**src/rtl/instr_fetch_pkg.sv**
```systemverilog
`default_nettype none
// +--------------------------------------------------------------------------+
// | instr_fetch_pkg : shared CPU defines (word width, NOP, fetch FSM states)  |
// | Revision: 1.0                                                            |
// +--------------------------------------------------------------------------+
package instr_fetch_pkg;

   localparam int c_WORD_W = 16;
   localparam logic [c_WORD_W-1:0] c_NOP_INSTR = 16'h0800;

   typedef enum logic [1:0] {
      S_IDLE    = 2'd0,
      S_WAIT    = 2'd1,
      S_PRESENT = 2'd2
   } fetch_state_t;

endpackage : instr_fetch_pkg
`default_nettype wire

```
**src/rtl/instr_fetch_pc_reg.sv**
```systemverilog
`default_nettype none
// +--------------------------------------------------------------------------+
// | pc_reg : program counter with branch-load / post-fetch increment mux     |
// | Revision: 1.0                                                            |
// +--------------------------------------------------------------------------+
module pc_reg
   import instr_fetch_pkg::*;
#(
   parameter logic [c_WORD_W-1:0] RESET_PC = 16'h0000
) (
   input  logic                clk,
   input  logic                rst,
   input  logic                i_load_en,
   input  logic [c_WORD_W-1:0] i_load_val,
   input  logic                i_inc_en,
   input  logic [c_WORD_W-1:0] i_inc_base,
   output logic [c_WORD_W-1:0] o_pc
);

   logic [c_WORD_W-1:0] r_pc;
   logic [c_WORD_W-1:0] w_pc_next;

   // A redirect always wins over the sequential increment; the add wraps at 2^16.
   always_comb begin
      w_pc_next = r_pc;
      if (i_load_en) begin
         w_pc_next = i_load_val;
      end else if (i_inc_en) begin
         w_pc_next = i_inc_base + 16'd1;
      end
   end

   always_ff @(posedge clk or posedge rst) begin
      if (rst) begin
         r_pc <= RESET_PC;
      end else begin
         r_pc <= w_pc_next;
      end
   end

   assign o_pc = r_pc;

endmodule : pc_reg
`default_nettype wire

```
**src/rtl/instr_fetch.sv**
```systemverilog
`default_nettype none
// +--------------------------------------------------------------------------+
// | instr_fetch : IF stage - memory request FSM, branch squash, IF/ID output  |
// | Revision: 1.0                                                            |
// +--------------------------------------------------------------------------+
module instr_fetch
   import instr_fetch_pkg::*;
#(
   parameter logic [c_WORD_W-1:0] RESET_PC  = 16'h0000,
   parameter logic [c_WORD_W-1:0] NOP_INSTR = c_NOP_INSTR
) (
   input  logic                ifi_clk,
   input  logic                ifi_rst,
   input  logic                ifi_stall,
   input  logic                ifi_br_taken,
   input  logic [c_WORD_W-1:0] ifi_br_target,
   output logic                ifo_mem_req,
   output logic [c_WORD_W-1:0] ifo_mem_addr,
   input  logic                ifi_mem_ack,
   input  logic [c_WORD_W-1:0] ifi_mem_data,
   output logic [c_WORD_W-1:0] ifo_addr,
   output logic [c_WORD_W-1:0] ifo_instr,
   output logic                ifo_valid
);

   fetch_state_t        r_state;
   fetch_state_t        w_state_next;
   logic [c_WORD_W-1:0] r_fetch_addr;
   logic [c_WORD_W-1:0] w_fetch_addr_next;
   logic                r_discard;
   logic                w_discard_next;
   logic                w_valid_next;
   logic [c_WORD_W-1:0] w_addr_next;
   logic [c_WORD_W-1:0] w_instr_next;
   logic                w_pc_load;
   logic                w_pc_inc;
   logic [c_WORD_W-1:0] w_pc;

   pc_reg #(
      .RESET_PC (RESET_PC)
   ) u_pc_reg (
      .clk        (ifi_clk),
      .rst        (ifi_rst),
      .i_load_en  (w_pc_load),
      .i_load_val (ifi_br_target),
      .i_inc_en   (w_pc_inc),
      .i_inc_base (r_fetch_addr),
      .o_pc       (w_pc)
   );

   always_comb begin
      w_state_next      = r_state;
      w_fetch_addr_next = r_fetch_addr;
      w_discard_next    = r_discard;
      w_valid_next      = ifo_valid;
      w_addr_next       = ifo_addr;
      w_instr_next      = ifo_instr;
      w_pc_load         = 1'b0;
      w_pc_inc          = 1'b0;
      case (r_state)
         S_IDLE: begin
            w_state_next      = S_WAIT;
            w_pc_load         = ifi_br_taken;
            w_fetch_addr_next = ifi_br_taken ? ifi_br_target : w_pc;
         end
         S_WAIT: begin
            if (ifi_mem_ack) begin
               if (r_discard || ifi_br_taken) begin
                  // Stale return: drop it and re-issue at the redirected address.
                  w_discard_next    = 1'b0;
                  w_pc_load         = ifi_br_taken;
                  w_fetch_addr_next = ifi_br_taken ? ifi_br_target : w_pc;
               end else begin
                  w_addr_next  = r_fetch_addr;
                  w_instr_next = ifi_mem_data;
                  w_valid_next = 1'b1;
                  w_pc_inc     = 1'b1;
                  w_state_next = S_PRESENT;
               end
            end else if (ifi_br_taken) begin
               // Request address must stay put until memory answers.
               w_pc_load      = 1'b1;
               w_discard_next = 1'b1;
            end
         end
         S_PRESENT: begin
            if (ifi_br_taken) begin
               w_valid_next      = 1'b0;
               w_instr_next      = NOP_INSTR;
               w_pc_load         = 1'b1;
               w_fetch_addr_next = ifi_br_target;
               w_state_next      = S_WAIT;
            end else if (!ifi_stall) begin
               w_valid_next      = 1'b0;
               w_fetch_addr_next = w_pc;
               w_state_next      = S_WAIT;
            end
         end
         default: begin
            w_state_next = S_IDLE;
         end
      endcase
   end

   always_ff @(posedge ifi_clk or posedge ifi_rst) begin
      if (ifi_rst) begin
         r_state <= S_IDLE;
      end else begin
         r_state <= w_state_next;
      end
   end

   always_ff @(posedge ifi_clk or posedge ifi_rst) begin
      if (ifi_rst) begin
         r_fetch_addr <= RESET_PC;
         r_discard    <= 1'b0;
         ifo_valid    <= 1'b0;
         ifo_addr     <= 16'h0000;
         ifo_instr    <= NOP_INSTR;
      end else begin
         r_fetch_addr <= w_fetch_addr_next;
         r_discard    <= w_discard_next;
         ifo_valid    <= w_valid_next;
         ifo_addr     <= w_addr_next;
         ifo_instr    <= w_instr_next;
      end
   end

   assign ifo_mem_req  = (r_state == S_WAIT);
   assign ifo_mem_addr = r_fetch_addr;

endmodule : instr_fetch
`default_nettype wire

```
**config.mk**
```make
export PLATFORM = ihp-sg13g2
export DESIGN_NAME = instr_fetch
export DESIGN_NICKNAME = d
export VERILOG_FILES = /design/src/rtl/instr_fetch_pkg.sv /design/src/rtl/instr_fetch_pc_reg.sv /design/src/rtl/instr_fetch.sv
export SDC_FILE = /design/constraint.sdc
export NUM_CORES = 1
export LEC_CHECK = 0
export BUFFER_PORTS_ARGS = -buffer_cell sg13g2_buf_1
export CAP_MARGIN = 5
export CORE_UTILIZATION = 37
export CTS_CLUSTER_DIAMETER = 150
export DETAILED_ROUTE_END_ITERATION = 10
export HOLD_SLACK_MARGIN = 0.15
export SETUP_SLACK_MARGIN = 0.1
export SYNTH_ARGS = -nofsm -noshare
export SYNTH_HDL_FRONTEND = slang
export SYNTH_HIERARCHICAL = 1
export SYNTH_SLANG_ARGS = --single-unit
```
**constraint.sdc**
```tcl
create_clock -name ifi_clk -period 1.9 [get_ports ifi_clk]
set_input_delay 0.38 -clock ifi_clk [delete_from_list [all_inputs] [get_ports ifi_clk]]
set_output_delay 0.38 -clock ifi_clk [all_outputs]
set_load 0.01 [all_outputs]
```
==> flow_summary.html, run 1 <==
<table>
<tr><th>Metric</th><th>Value</th></tr>
<tr><th colspan="2">Yosys</th></tr>
<tr><td>Fraction of post-synthesis cell area in the top cell type by area</td><td>0.5566</td></tr>
<tr><td>Total nets after synthesis</td><td>339</td></tr>
<tr><td>Share of synthesized area occupied by flip-flops and latches</td><td>0.5566</td></tr>
<tr><td>Distinct cell type count after synthesis</td><td>29</td></tr>
<tr><td>XOR/XNOR Fraction of Synth Area</td><td>0.02668</td></tr>
<tr><td>Main combinational cell family by area after synthesis</td><td>multiplexers</td></tr>
<tr><td>YS warnings</td><td>4</td></tr>
<tr><td>Average size of a mapped cell</td><td>19.82 um^2</td></tr>
<tr><td>Share of the synthesized area in compound gates (AO/OA/AOI/OAI)</td><td>0.08059</td></tr>
<tr><td>Simple logic cell fraction of the synthesized area</td><td>0.1158</td></tr>
<tr><td>Post-synthesis instance area</td><td>0.005986 mm^2</td></tr>
<tr><td>Multiplexer share of the synthesized area</td><td>0.1564</td></tr>
<tr><td>Post-synthesis register bit count</td><td>68</td></tr>
<tr><td>Post-synthesis instance total</td><td>302</td></tr>
<tr><td>Largest area contributor in the synthesized netlist</td><td>dfrbpq_1</td></tr>
<tr><td>Cell types occupying the most area after synthesis</td><td>dfrbpq_1, mux2_1, o21ai_1</td></tr>
<tr><th colspan="2">Clock tree</th></tr>
<tr><td>Clk slew on worst S/H paths</td><td>30 ps</td></tr>
<tr><td>Root buffer cell</td><td>buf_4</td></tr>
<tr><td>H-tree depth</td><td>4</td></tr>
<tr><td>Clk sink count</td><td>68</td></tr>
<tr><td>CTS hold repair buffers</td><td>0</td></tr>
<tr><td>Setup fix buffers added after clock tree synthesis</td><td>0</td></tr>
<tr><td>Post-CTS sizing</td><td>0</td></tr>
<tr><td>CTS tree</td><td>built</td></tr>
<tr><td>TritonCTS buffer count</td><td>17</td></tr>
<tr><td>CTS Buffer Depth</td><td>2</td></tr>
<tr><td>Worst skew pair latency</td><td>340 ps</td></tr>
<tr><th colspan="2">Route</th></tr>
<tr><td>Detailed Routing Iterations Pass 1</td><td>4</td></tr>
<tr><td>WL Metal3</td><td>5746 um</td></tr>
<tr><td>Wirelength per Cell</td><td>27.32 um</td></tr>
<tr><td>Routed Metal2 length</td><td>6034 um</td></tr>
<tr><td>Drt initial violations</td><td>between 150 and 200</td></tr>
<tr><td>Count of antenna-violating nets left after detailed routing</td><td>0</td></tr>
<tr><td>DRC violations left</td><td>0</td></tr>
<tr><td>Metal4 wire length</td><td>about 77 um</td></tr>
<tr><td>Total length of routed wires</td><td>11860 um</td></tr>
<tr><td>Detailed-route via count</td><td>2522</td></tr>
<tr><td>Post-detailed-route via-to-cell ratio</td><td>5.811</td></tr>
<tr><th colspan="2">Global routing</th></tr>
<tr><td>Sum of overflow across all layers after global routing</td><td>0</td></tr>
<tr><td>Number of antenna violations at the first check in global routing</td><td>0</td></tr>
<tr><td>Total global routing track utilization</td><td>0.06358</td></tr>
<tr><td>Pin count of the biggest net entering global routing</td><td>17</td></tr>
<tr><td>Vias in the first global route</td><td>2734</td></tr>
<tr><td>Global-route wire length before repair</td><td>~18000 um</td></tr>
<tr><th colspan="2">Worst setup path</th></tr>
<tr><td>Kind of capture point of the worst setup path</td><td>register</td></tr>
<tr><td>Critical path launch point type</td><td>register</td></tr>
<tr><td>Data required, critical path</td><td>2110 ps</td></tr>
<tr><td>Critical path start-end classification</td><td>reg -&gt; reg</td></tr>
<tr><td>CP Max Fanout</td><td>6</td></tr>
<tr><td>Arrival @ worst endpoint</td><td>1650 ps</td></tr>
<tr><td>Worst reg-to-reg path cell count</td><td>8</td></tr>
<tr><th colspan="2">Flow run</th></tr>
<tr><td>Max Cap Violations</td><td>0</td></tr>
<tr><th colspan="2">STA</th></tr>
<tr><td>Crit share post-route</td><td>0.7591</td></tr>
<tr><td>Final hold slack</td><td>195.6 ps</td></tr>
<tr><td>Maximum clock rate</td><td>693.3 MHz</td></tr>
<tr><td>Slew at the pin closest to its max-slew limit</td><td>392.8 ps</td></tr>
<tr><td>Max-slew headroom at the worst pin</td><td>0.8434</td></tr>
<tr><td>Setup repair after global routing missed its margin</td><td>no</td></tr>
<tr><td>Worst setup skew after layout</td><td>4.470 ps</td></tr>
<tr><td>Final max-slew violation count</td><td>0</td></tr>
<tr><td>Pins over their fanout limit</td><td>1</td></tr>
<tr><td>Final setup fails</td><td>0</td></tr>
<tr><td>Final hold vios</td><td>0</td></tr>
<tr><td>Fin Setup TNS</td><td>0 ps</td></tr>
<tr><td>Minimum clock period after layout</td><td>1442 ps</td></tr>
<tr><td>Setup ws final</td><td>457.6 ps</td></tr>
<tr><th colspan="2">Cells and area</th></tr>
<tr><td>Antenna cell count</td><td>0</td></tr>
<tr><td>Most common cell after layout, fill and taps aside</td><td>buf_1</td></tr>
<tr><td>Count of fill cells added during filler insertion</td><td>slightly below 1000</td></tr>
<tr><td>Final Net Count</td><td>461</td></tr>
<tr><td>Area growth from synthesis to layout</td><td>18.52%</td></tr>
<tr><td>Most frequent cells in the layout</td><td>buf_1, dfrbpq_1, mux2_1</td></tr>
<tr><td>Ratio of cells with drive above 1 in the final layout</td><td>0.07604</td></tr>
<tr><th colspan="2">Min path</th></tr>
<tr><td>Worst hold path type</td><td>in -&gt; reg</td></tr>
<tr><td>Count of cells along the worst hold path</td><td>2</td></tr>
<tr><th colspan="2">Floorplan</th></tr>
<tr><td>IO Pins</td><td>87</td></tr>
<tr><td>Standard-cell rows</td><td>33</td></tr>
<tr><td>Core Footprint</td><td>~0.016 mm^2</td></tr>
<tr><td>X dimension of the die</td><td>162.2 um</td></tr>
<tr><td>Overall die height</td><td>162.2 um</td></tr>
<tr><td>Floorplan die area</td><td>about 0.026 mm^2</td></tr>
<tr><td>Starting density of the core</td><td>0.3787</td></tr>
<tr><td>Tap cell instance count</td><td>0</td></tr>
<tr><th colspan="2">Power and ir drop</th></tr>
<tr><td>Pwr Total</td><td>5.425 mW</td></tr>
<tr><td>Highest ir drop seen on vdd</td><td>20710 uV</td></tr>
<tr><td>Power density normalized to cell area</td><td>764.7 mW/mm^2</td></tr>
<tr><td>Leakage power figure</td><td>577.0 nW</td></tr>
<tr><th colspan="2">Place</th></tr>
<tr><td>Global placement routability congestion</td><td>0.4734</td></tr>
<tr><td>DPL Wire Length</td><td>9232 um</td></tr>
<tr><td>Worst slack at placement</td><td>205.1 ps</td></tr>
<tr><td>IO buf count</td><td>86</td></tr>
<tr><th colspan="2">Status</th></tr>
<tr><td>Failing checks</td><td>max-fanout violations</td></tr>
<tr><td>Run status</td><td>complete, but fails checks</td></tr>
</table>
synthesized netlist by cell type:
library cell,count
a21oi_1,10
a221oi_1,1
nor2b_2,2
nand2_2,2
o21ai_1,29
buf_1,4
xnor2_1,9
mux2_2,6
nand2b_1,2
nor4_1,3
nand3_1,11
nor3_1,9
buf_8,5
nand4_1,3
xor2_1,2
nand3b_1,5
a22oi_1,7
a21o_1,3
mux2_1,45
inv_8,1
nor2b_1,2
buf_4,2
nor4_2,1
dfrbpq_1,68
inv_1,28
nand2_1,24
buf_2,4
nor2_1,13
or2_1,1
stage by stage:
step,area [um^2],util,std cells
finish,7094,0.4488,434
global route,7094,0.4488,434
CTS,7094,0.4488,434
detailed placement,6637,0.4199,405
global placement,6637,0.4199,405
floorplan,5986,-,302
path summary, 6_finish.rpt:
path | from | end | slack (ps)
max in group asynchronous | ifi_rst | ifo_instr[4] | 1000
min in group asynchronous | ifi_rst | u_pc_reg/o_pc[0] | 370
min | ifi_mem_data[11] | ifo_instr[11] | 200
max | r_state[0] | u_pc_reg/o_pc[10] | 460
max reg2reg | r_state[0] | u_pc_reg/o_pc[10] | 460
min reg2reg | r_discard | r_discard | 290
sequential cells by signal, indices dropped and copies added, names as in the netlist:
signal,cells
ifo_valid,1
r_discard,1
ifo_mem_addr,16
ifo_instr,16
ifo_addr,16
r_state,2
u_pc_reg/o_pc,16
kinds of logic after synthesis:
family / after synthesis
compound gates: 50
xor+xnor: 11
buf+inv: 44
flops: 68
mux: 51
simple gates: 78
layout make-up:
class / instances / area (um^2) / area share
Timing Repair Buffer: 118 / 863.7 / 0.1217
Clock inverter: 12 / 65.32 / 0.009207
Sequential cell: 68 / 3331 / 0.4696
Inverter: 29 / 170.6 / 0.02404
Multi-Input combinational cell: 190 / 2272 / 0.3202
Clock buffer: 17 / 391.9 / 0.05524
critical path, stage by stage, from the launching register on:
cell and delay [ps]:
dfrbpq_1 230, nor2b_2 170, nand3_1 290, inv_8 60, buf_1 130, nor2_1 70, buf_1 170, a22oi_1 120
o21ai_1 70
report_power, final:
group,total (mW),switching [mW],internal (mW)
registers,3.09,0.331,2.76
logic,1.26,0.621,0.644
clock network,1.07,0.415,0.653
total,5.42,1.37,4.06
layer usage:
layer   global-route usage  up-vias  part of all wire
Metal1                   -     1348                 -
Metal2              0.1517     1157              0.51
Metal3              0.1073       17              0.48
Metal4                   0        0            0.0065
Metal5                   0        -                 0
Note: power is estimated with default switching activity, not from simulation.
==> inputs of run 2 (changes only) <==
==> constraint.sdc (replaced) <==
create_clock -name ifi_clk -period 1.21 [get_ports ifi_clk]
set_input_delay 0.242 -clock ifi_clk [delete_from_list [all_inputs] [get_ports ifi_clk]]
set_output_delay 0.242 -clock ifi_clk [all_outputs]
set_load 0.01 [all_outputs]
==> run 2 against run 1 <==
The run still ends with max-fanout violations unresolved. Final cell count is 12% higher. Total power is 63% higher. Utilization is 6.0 points higher. Combinational power is 94% higher. Sequential share of layout area is 5.5 points lower. Global-route usage is 0.18 points higher. Clock power is 56% higher. Via count is 9.5% higher. Register-to-register slack worse by 300 ps.
==> flow_summary.html, run 2 (synthesis gave the netlist of run 1 again) <==
<table>
<tr><th>Metric</th><th>Value</th></tr>
<tr><th colspan="2">STA</th></tr>
<tr><td>Slew at the pin closest to its max-slew limit</td><td>247.5 ps (-145.3 ps)</td></tr>
<tr><td>Crit share post-route</td><td>0.8686 (+0.1094)</td></tr>
<tr><td>Worst setup skew after layout</td><td>8.119 ps (+3.649 ps)</td></tr>
<tr><td>Final setup fails</td><td>0 (unchanged)</td></tr>
<tr><td>Maximum clock rate</td><td>951.5 MHz (+37%)</td></tr>
<tr><td>Final hold slack</td><td>162.8 ps (-32.82 ps)</td></tr>
<tr><td>Setup repair after global routing missed its margin</td><td>yes</td></tr>
<tr><td>Pins over their fanout limit</td><td>1 (unchanged)</td></tr>
<tr><td>Setup ws final</td><td>159.0 ps (-298.6 ps)</td></tr>
<tr><td>Minimum clock period after layout</td><td>1051 ps (-391.4 ps)</td></tr>
<tr><td>Final max-slew violation count</td><td>0 (unchanged)</td></tr>
<tr><td>Final hold vios</td><td>0 (unchanged)</td></tr>
<tr><td>Max-slew headroom at the worst pin</td><td>0.9013 (+0.05796)</td></tr>
<tr><td>Fin Setup TNS</td><td>0 ps (unchanged)</td></tr>
<tr><th colspan="2">Worst setup path</th></tr>
<tr><td>Critical Path Max Stage Delay</td><td>180 ps (-110 ps)</td></tr>
<tr><td>Kind of capture point of the worst setup path</td><td>register</td></tr>
<tr><td>Worst path buffer plus inverter count</td><td>3 (unchanged)</td></tr>
<tr><td>Worst flop-to-flop path startpoint</td><td>r_discard</td></tr>
<tr><td>Critical path launch point type</td><td>register</td></tr>
<tr><td>CP Depth</td><td>8 (unchanged)</td></tr>
<tr><td>Crit path max-delay cell type</td><td>dfrbpq_1</td></tr>
<tr><td>Worst reg2reg path endpoint</td><td>u_pc_reg/o_pc[13]</td></tr>
<tr><td>Crit-path cells</td><td>nor2_1 -&gt; nand3_1 -&gt; buf_4 -&gt; inv_8 -&gt; buf_2 -&gt; nor2_2 -&gt; nor4_2 -&gt; nand3b_1</td></tr>
<tr><td>Data required, critical path</td><td>1420 ps (-690 ps)</td></tr>
<tr><td>Arrival @ worst endpoint</td><td>1260 ps (-390 ps)</td></tr>
<tr><td>Largest delay contributor family on the critical path</td><td>simple AND/OR/NAND/NOR gates</td></tr>
<tr><td>Critical path start-end classification</td><td>reg -&gt; reg</td></tr>
<tr><td>Worst reg-to-reg path cell count</td><td>8 (unchanged)</td></tr>
<tr><td>Worst reg2reg setup slack</td><td>160 ps (-300 ps)</td></tr>
<tr><td>CP Max Fanout</td><td>8 (+2)</td></tr>
<tr><td>Worst setup startpoint</td><td>r_discard</td></tr>
<tr><td>Worst Setup EP</td><td>u_pc_reg/o_pc[13]</td></tr>
<tr><th colspan="2">Global routing</th></tr>
<tr><td>Number of antenna violations at the first check in global routing</td><td>0 (unchanged)</td></tr>
<tr><td>Metal2 track demand over resource in global routing</td><td>0.1561 (+0.004486)</td></tr>
<tr><td>Metal3 GRT Util</td><td>0.1101 (+0.002800)</td></tr>
<tr><td>Vias in the first global route</td><td>2961 (+8.3%)</td></tr>
<tr><td>Metal4 demand-to-capacity share in global routing</td><td>0 (unchanged)</td></tr>
<tr><td>Global-route wire length before repair</td><td>19500 um (+5.7%)</td></tr>
<tr><td>Sum of overflow across all layers after global routing</td><td>0 (unchanged)</td></tr>
<tr><td>Pin count of the biggest net entering global routing</td><td>17 (unchanged)</td></tr>
<tr><td>Total global routing track utilization</td><td>0.06536 (+0.001775)</td></tr>
<tr><td>Busiest metal layer after global routing</td><td>Metal2</td></tr>
<tr><th colspan="2">Route</th></tr>
<tr><td>Detailed-route via count</td><td>2761 (+9.5%)</td></tr>
<tr><td>Total length of routed wires</td><td>12480 um (+5.2%)</td></tr>
<tr><td>Post-detailed-route via-to-cell ratio</td><td>5.681 (-2.2%)</td></tr>
<tr><td>Wirelength per Cell</td><td>25.67 um (-6.0%)</td></tr>
<tr><td>DRC violations left</td><td>0 (unchanged)</td></tr>
<tr><td>Count of antenna-violating nets left after detailed routing</td><td>0 (unchanged)</td></tr>
<tr><td>Detailed Routing Iterations Pass 1</td><td>4 (unchanged)</td></tr>
<tr><td>Drt initial violations</td><td>117 (-25%)</td></tr>
<tr><th colspan="2">Cells and area</th></tr>
<tr><td>Ratio of cells with drive above 1 in the final layout</td><td>0.1502 (+0.07417)</td></tr>
<tr><td>Most frequent cells in the layout</td><td>buf_1, dfrbpq_1, mux2_1</td></tr>
<tr><td>Most common cell after layout, fill and taps aside</td><td>buf_1</td></tr>
<tr><td>Register cell area after layout</td><td>0.003339 mm^2 (+0.22%)</td></tr>
<tr><td>Area growth from synthesis to layout</td><td>34.43%</td></tr>
<tr><td>Antenna cell count</td><td>0 (unchanged)</td></tr>
<tr><td>Count of fill cells added during filler insertion</td><td>896 (-8.0%)</td></tr>
<tr><td>Final Net Count</td><td>513 (+11%)</td></tr>
<tr><td>Footprint of the multi-input gates</td><td>0.002313 mm^2 (+1.8%)</td></tr>
<tr><th colspan="2">Power and ir drop</th></tr>
<tr><td>Highest ir drop seen on vdd</td><td>17280 uV (-17%)</td></tr>
<tr><td>Power density normalized to cell area</td><td>1100 mW/mm^2 (+44%)</td></tr>
<tr><td>Leakage power figure</td><td>541.9 nW (-6.1%)</td></tr>
<tr><th colspan="2">Clock tree</th></tr>
<tr><td>Clk slew on worst S/H paths</td><td>30 ps (about the same)</td></tr>
<tr><td>TritonCTS buffer count</td><td>17 (unchanged)</td></tr>
<tr><td>Clk sink count</td><td>68 (unchanged)</td></tr>
<tr><td>Worst skew pair latency</td><td>330 ps (about the same)</td></tr>
<tr><td>Root buffer cell</td><td>buf_4</td></tr>
<tr><td>CTS Buffer Depth</td><td>2 (unchanged)</td></tr>
<tr><td>H-tree depth</td><td>4 (unchanged)</td></tr>
<tr><td>CTS tree</td><td>built</td></tr>
<tr><th colspan="2">Place</th></tr>
<tr><td>Worst slack at placement</td><td>1.418 ps (-203.7 ps)</td></tr>
<tr><td>IO buf count</td><td>86 (unchanged)</td></tr>
<tr><td>Global placement routability congestion</td><td>0.4731 (about the same)</td></tr>
<tr><td>DPL Wire Length</td><td>9321 um (+0.96%)</td></tr>
<tr><th colspan="2">Floorplan</th></tr>
<tr><td>Core Footprint</td><td>0.01581 mm^2 (unchanged)</td></tr>
<tr><td>Standard-cell rows</td><td>33 (unchanged)</td></tr>
<tr><td>IO Pins</td><td>87 (unchanged)</td></tr>
<tr><td>Floorplan die area</td><td>0.02631 mm^2 (unchanged)</td></tr>
<tr><td>Overall die height</td><td>162.2 um (unchanged)</td></tr>
<tr><td>Starting density of the core</td><td>0.3787 (unchanged)</td></tr>
<tr><td>Tap cell instance count</td><td>0 (unchanged)</td></tr>
<tr><td>X dimension of the die</td><td>162.2 um (unchanged)</td></tr>
<tr><th colspan="2">Min path</th></tr>
<tr><td>Worst hold path type</td><td>in -&gt; reg</td></tr>
<tr><th colspan="2">Status</th></tr>
<tr><td>Run status</td><td>complete, but fails checks</td></tr>
<tr><td>Failing checks</td><td>max-fanout violations</td></tr>
<tr><th colspan="2">Flow run</th></tr>
<tr><td>Max Cap Violations</td><td>0 (unchanged)</td></tr>
</table>
run 2: cell count changes in the layout (fill, tap and decap cells not counted), moves of 2 or more:
cell	previous run	this run
dlygate4sd3_1	0	30
dfrbpq_1	68	64
nor3_1	9	7
dfrbpq_2	0	4
buf_2	4	14
buf_8	16	24
nor2_2	0	2
buf_4	1	10
nor2_1	13	11
buf_1	114	108
nor3_2	0	2
run 2: worst min path at each step:
stage	slack, ps	endpoint	depth (start not counted)	from
after floorplan	260	r_discard	2	r_discard
after global placement	270	r_discard	2	r_discard
after detailed placement	280	r_discard	2	r_discard
after CTS	150	u_pc_reg/o_pc[9]	3	ifi_br_target[9]
after global routing	160	u_pc_reg/o_pc[9]	3	ifi_br_target[9]
final	160	u_pc_reg/o_pc[9]	3	ifi_br_target[9]
run 2: cell type report:
| cell class | instances | area share |
|---|---|---|
| Multi-Input combinational cell | 190 | 0.2875 |
| Timing Repair Buffer | 170 | 0.2194 |
| Clock buffer | 17 | 0.04870 |
| Sequential cell | 68 | 0.4149 |
| Clock inverter | 12 | 0.008117 |
| Inverter | 29 | 0.02142 |
run 2: worst register-to-register path, stage by stage (launching register included):
cell,delay [ps]
dfrbpq_1,180
nor2_1,90
nand3_1,120
buf_4,110
inv_8,40
buf_2,100
nor2_2,60
nor4_2,120
nand3b_1,100
run 2: report_power, final:
| group | total, mW | internal (mW) | switching (mW) |
|---|---|---|---|
| logic | 2.45 | 1.27 | 1.18 |
| clock network | 1.67 | 1.02 | 0.648 |
| registers | 4.73 | 4.34 | 0.387 |
run 2: layer usage:
metal / up-vias / routed length [um]
Metal3: 20 / 6033
Metal5: - / 0
Metal4: 0 / 86
Metal1: 1449 / -
Metal2: 1292 / 6357
run 2: stage by stage:
stage / power, mW / area [um^2] / instances / util
floorplan: 6.146 / 6069 / 302 / -
global placement: 7.001 / 6935 / 423 / 0.4387
detailed placement: 7.062 / 6935 / 423 / 0.4387
CTS: 8.821 / 7876 / 482 / 0.4983
global route: 9.346 / 8047 / 486 / 0.5091
finish: 8.851 / 8047 / 486 / 0.5091
run 2: what timing repair did:
action,4_1_cts,5_1_grt
pin swaps,0,3
gates resized for setup,1,22
hold buffers,29,1
hold endpoints to repair,29,1
setup buffers,1,3
setup endpoints to repair,21,44
==> inputs of run 3 (changes only) <==
--- a/config.mk
+++ b/config.mk
@@ -11,6 +11,7 @@
 export CTS_CLUSTER_DIAMETER = 150
 export DETAILED_ROUTE_END_ITERATION = 10
 export HOLD_SLACK_MARGIN = 0.15
+export REMOVE_ABC_BUFFERS = 1
 export SETUP_SLACK_MARGIN = 0.1
 export SYNTH_ARGS = -nofsm -noshare
 export SYNTH_HDL_FRONTEND = slang
==> run 3 against run 2 <==
The flow still finishes with violations (max-fanout violations). Register-to-register slack hardly changed. Global-route usage is 0.16 points higher. Highest routed layer unchanged. Clock power hardly changed. Count of clock-buffer cells in the layout stayed put. Combinational power hardly changed. Die area stayed put. Largest power group unchanged. Critical path depth is 3 lower. Via count is 0.47% lower. Sequential cell count stayed put. Total power is 0.30% higher. Sequential power hardly changed. Final cell count is 2.7% higher.
==> flow_summary.html, run 3 (synthesis gave the netlist of run 1 again) <==
<table>
<tr><th>Metric</th><th>Value</th></tr>
<tr><th colspan="2">Status</th></tr>
<tr><td>Run status</td><td>complete, but fails checks</td></tr>
<tr><td>Failing checks</td><td>max-fanout violations</td></tr>
<tr><th colspan="2">Power and ir drop</th></tr>
<tr><td>Switching component of the power</td><td>2.232 mW (+0.92%)</td></tr>
<tr><td>Power density normalized to cell area</td><td>1097 mW/mm^2 (-0.26%)</td></tr>
<tr><td>Internal Power</td><td>6.645 mW (about the same)</td></tr>
<tr><td>Clock network power share</td><td>0.189 (about the same)</td></tr>
<tr><td>Highest ir drop seen on vdd</td><td>28090 uV (+63%)</td></tr>
<tr><td>Power share of the sequential group</td><td>0.533 (-0.002)</td></tr>
<tr><td>Switching power share of the total</td><td>0.2514 (+0.001543)</td></tr>
<tr><td>Share of power burned in combinational logic</td><td>0.279 (+0.003)</td></tr>
<tr><td>Leakage power figure</td><td>539.6 nW (-0.43%)</td></tr>
<tr><th colspan="2">STA</th></tr>
<tr><td>Slew at the pin closest to its max-slew limit</td><td>267.6 ps (+20.12 ps)</td></tr>
<tr><td>Final hold vios</td><td>0 (unchanged)</td></tr>
<tr><td>Final hold slack</td><td>165.4 ps (+2.600 ps)</td></tr>
<tr><td>Minimum clock period after layout</td><td>1064 ps (+13.04 ps)</td></tr>
<tr><td>Worst setup skew after layout</td><td>4.655 ps (-3.463 ps)</td></tr>
<tr><td>Setup repair after global routing missed its margin</td><td>yes</td></tr>
<tr><td>Fin Setup TNS</td><td>0 ps (unchanged)</td></tr>
<tr><td>Final setup fails</td><td>0 (unchanged)</td></tr>
<tr><td>Max-slew headroom at the worst pin</td><td>0.8933 (-0.008026)</td></tr>
<tr><td>Pins over their fanout limit</td><td>1 (unchanged)</td></tr>
<tr><td>Crit share post-route</td><td>0.8793 (+0.01077)</td></tr>
<tr><td>Maximum clock rate</td><td>939.9 MHz (-1.2%)</td></tr>
<tr><td>Final max-slew violation count</td><td>0 (unchanged)</td></tr>
<tr><th colspan="2">Place</th></tr>
<tr><td>Global placement routability congestion</td><td>0.4874 (+3.0%)</td></tr>
<tr><td>DPL Wire Length</td><td>9652 um (+3.6%)</td></tr>
<tr><td>Placed instance count</td><td>429 (+1.4%)</td></tr>
<tr><td>IO buf count</td><td>86 (unchanged)</td></tr>
<tr><th colspan="2">Route</th></tr>
<tr><td>Metal4 wire length</td><td>63 um (-27%)</td></tr>
<tr><td>WL Metal3</td><td>5970 um (-1.0%)</td></tr>
<tr><td>Count of antenna-violating nets left after detailed routing</td><td>0 (unchanged)</td></tr>
<tr><td>Post-detailed-route via-to-cell ratio</td><td>5.507 (-3.1%)</td></tr>
<tr><td>Total length of routed wires</td><td>12840 um (+2.9%)</td></tr>
<tr><td>Detailed Routing Iterations Pass 1</td><td>4 (unchanged)</td></tr>
<tr><td>Wirelength per Cell</td><td>25.72 um (+0.20%)</td></tr>
<tr><td>Routed Metal2 length</td><td>6802 um (+7.0%)</td></tr>
<tr><td>DRC violations left</td><td>0 (unchanged)</td></tr>
<tr><td>Drt initial violations</td><td>188 (+61%)</td></tr>
<tr><td>Detailed-route via count</td><td>2748 (-0.47%)</td></tr>
<tr><th colspan="2">Cells and area</th></tr>
<tr><td>Area growth from synthesis to layout</td><td>35.19%</td></tr>
<tr><td>Antenna cell count</td><td>0 (unchanged)</td></tr>
<tr><td>Most frequent cells in the layout</td><td>buf_1, dfrbpq_1, mux2_1</td></tr>
<tr><td>Ratio of cells with drive above 1 in the final layout</td><td>0.1323 (-0.01794)</td></tr>
<tr><td>Number of cells in the finished layout apart from fillers</td><td>499 (+2.7%)</td></tr>
<tr><td>Final Net Count</td><td>526 (+2.5%)</td></tr>
<tr><td>Most common cell after layout, fill and taps aside</td><td>buf_1</td></tr>
<tr><th colspan="2">Worst setup path</th></tr>
<tr><td>Largest delay contributor family on the critical path</td><td>simple AND/OR/NAND/NOR gates</td></tr>
<tr><td>Worst reg-to-reg path cell count</td><td>5 (-3)</td></tr>
<tr><td>Arrival @ worst endpoint</td><td>1270 ps (about the same)</td></tr>
<tr><td>Worst reg2reg setup slack</td><td>150 ps (about the same)</td></tr>
<tr><td>Crit-path cells</td><td>nand3_1 -&gt; buf_4 -&gt; nor4_2 -&gt; nand4_1 -&gt; nand3_1</td></tr>
<tr><td>Data required, critical path</td><td>1420 ps (about the same)</td></tr>
<tr><td>Crit path max-delay cell type</td><td>dfrbpq_1</td></tr>
<tr><td>Critical path launch point type</td><td>register</td></tr>
<tr><td>Critical Path Max Stage Delay</td><td>240 ps (+60 ps)</td></tr>
<tr><td>Cell mode on critical path</td><td>nand3_1</td></tr>
<tr><td>Worst reg2reg path endpoint</td><td>u_pc_reg/o_pc[15]</td></tr>
<tr><td>Worst flop-to-flop path startpoint</td><td>ifo_mem_addr[9]</td></tr>
<tr><td>CP Max Fanout</td><td>6 (-2)</td></tr>
<tr><td>Critical path start-end classification</td><td>reg -&gt; reg</td></tr>
<tr><td>Worst path buffer plus inverter count</td><td>1 (-2)</td></tr>
<tr><td>Kind of capture point of the worst setup path</td><td>register</td></tr>
<tr><th colspan="2">Clock tree</th></tr>
<tr><td>Worst skew pair latency</td><td>330 ps (about the same)</td></tr>
<tr><td>Root buffer cell</td><td>buf_4</td></tr>
<tr><td>Clk slew on worst S/H paths</td><td>30 ps (about the same)</td></tr>
<tr><td>CTS Buffer Depth</td><td>2 (unchanged)</td></tr>
<tr><td>Clk sink count</td><td>68 (unchanged)</td></tr>
<tr><td>CTS tree</td><td>built</td></tr>
<tr><td>TritonCTS buffer count</td><td>17 (unchanged)</td></tr>
<tr><td>H-tree depth</td><td>4 (unchanged)</td></tr>
<tr><th colspan="2">Floorplan</th></tr>
<tr><td>X dimension of the die</td><td>162.2 um (unchanged)</td></tr>
<tr><td>Starting density of the core</td><td>0.3787 (unchanged)</td></tr>
<tr><td>Overall die height</td><td>162.2 um (unchanged)</td></tr>
<tr><td>Core Footprint</td><td>0.01581 mm^2 (unchanged)</td></tr>
<tr><td>IO Pins</td><td>87 (unchanged)</td></tr>
<tr><td>Floorplan die area</td><td>0.02631 mm^2 (unchanged)</td></tr>
<tr><td>Standard-cell rows</td><td>33 (unchanged)</td></tr>
<tr><td>Tap cell instance count</td><td>0 (unchanged)</td></tr>
<tr><th colspan="2">Global routing</th></tr>
<tr><td>Total global routing track utilization</td><td>0.06698 (+0.001623)</td></tr>
<tr><td>Pin count of the biggest net entering global routing</td><td>17 (unchanged)</td></tr>
<tr><td>Number of antenna violations at the first check in global routing</td><td>0 (unchanged)</td></tr>
<tr><td>Global-route wire length before repair</td><td>19800 um (+1.5%)</td></tr>
<tr><td>Vias in the first global route</td><td>2926 (-1.2%)</td></tr>
<tr><td>Sum of overflow across all layers after global routing</td><td>0 (unchanged)</td></tr>
<tr><th colspan="2">Min path</th></tr>
<tr><td>Worst hold path type</td><td>in -&gt; reg</td></tr>
<tr><td>Count of cells along the worst hold path</td><td>3 (unchanged)</td></tr>
<tr><td>Endpoint, Worst Hold</td><td>u_pc_reg/o_pc[7]</td></tr>
<tr><td>Startpoint of the lowest-slack hold path</td><td>ifi_br_target[7]</td></tr>
<tr><th colspan="2">Flow run</th></tr>
<tr><td>Max Cap Violations</td><td>0 (unchanged)</td></tr>
</table>
## run 3: timing repair
item / 4_1_cts / 5_1_grt
gates resized for setup: 1 / 13
hold buffers: 31 / 0
setup endpoints to repair: 3 / 20
pin swaps: 0 / 9
hold endpoints to repair: 31 / 0
setup buffers: 2 / 8
## run 3: power by group through the flow
stage	combinational, mW	clock (mW)	sequential, mW
after floorplan	1.10	0	4.91
after global placement	2.33	0	4.73
after detailed placement	2.37	0	4.75
after CTS	2.45	1.72	4.73
after global routing	2.73	1.82	4.81
final	2.47	1.67	4.73
## run 3: per-stage QoR
stage / setup WS [ps] / total power, mW / utilization / instance area, um^2
6_report: 146.0 / 8.878 / 0.5119 / 8092
5_1_grt: 80.95 / 9.363 / 0.5119 / 8092
4_1_cts: 105.0 / 8.901 / 0.5051 / 7983
3_5_place_dp: -62.49 / 7.123 / 0.4431 / 7004
3_3_place_gp: -32.86 / 7.062 / 0.4431 / 7004
2_1_floorplan: -560.7 / 6.016 / - / 5773
## run 3: area by class of cell
type	instances	area, um^2
clock buffers	17	391.9
clock inverters	12	65.32
fillers	893	7715
inverters	29	170.6
multi-input cells	190	2295
flip-flops and latches	68	3335
repair buffers	183	1834
## run 3: worst register-to-register path, stage by stage (launching register included)
cell      delay [ps]
dfrbpq_1         240
nand3_1          110
buf_4            110
nor4_2           230
nand4_1          180
nand3_1           60
## run 3: worst max-delay path by stage
stage	startpoint	endpoint	slack (ps)	cells past startpoint
floorplan	r_state[0]	u_pc_reg/o_pc[15]	-560	7
global route	ifo_mem_addr[0]	u_pc_reg/o_pc[14]	80	6
CTS	r_state[0]	u_pc_reg/o_pc[15]	100	8
detailed placement	ifi_br_taken	u_pc_reg/o_pc[13]	-60	8
finish	ifo_mem_addr[9]	u_pc_reg/o_pc[15]	150	5
global placement	ifi_br_taken	u_pc_reg/o_pc[2]	-30	7
## run 3: metal layers
metal / vias to the layer above / track usage / part of all wire
Metal3: 16 / 0.1091 / 0.47
Metal5: - / 0 / 0
Metal4: 0 / 0 / 0.0049
Metal2: 1257 / 0.1649 / 0.53
Metal1: 1475 / - / -
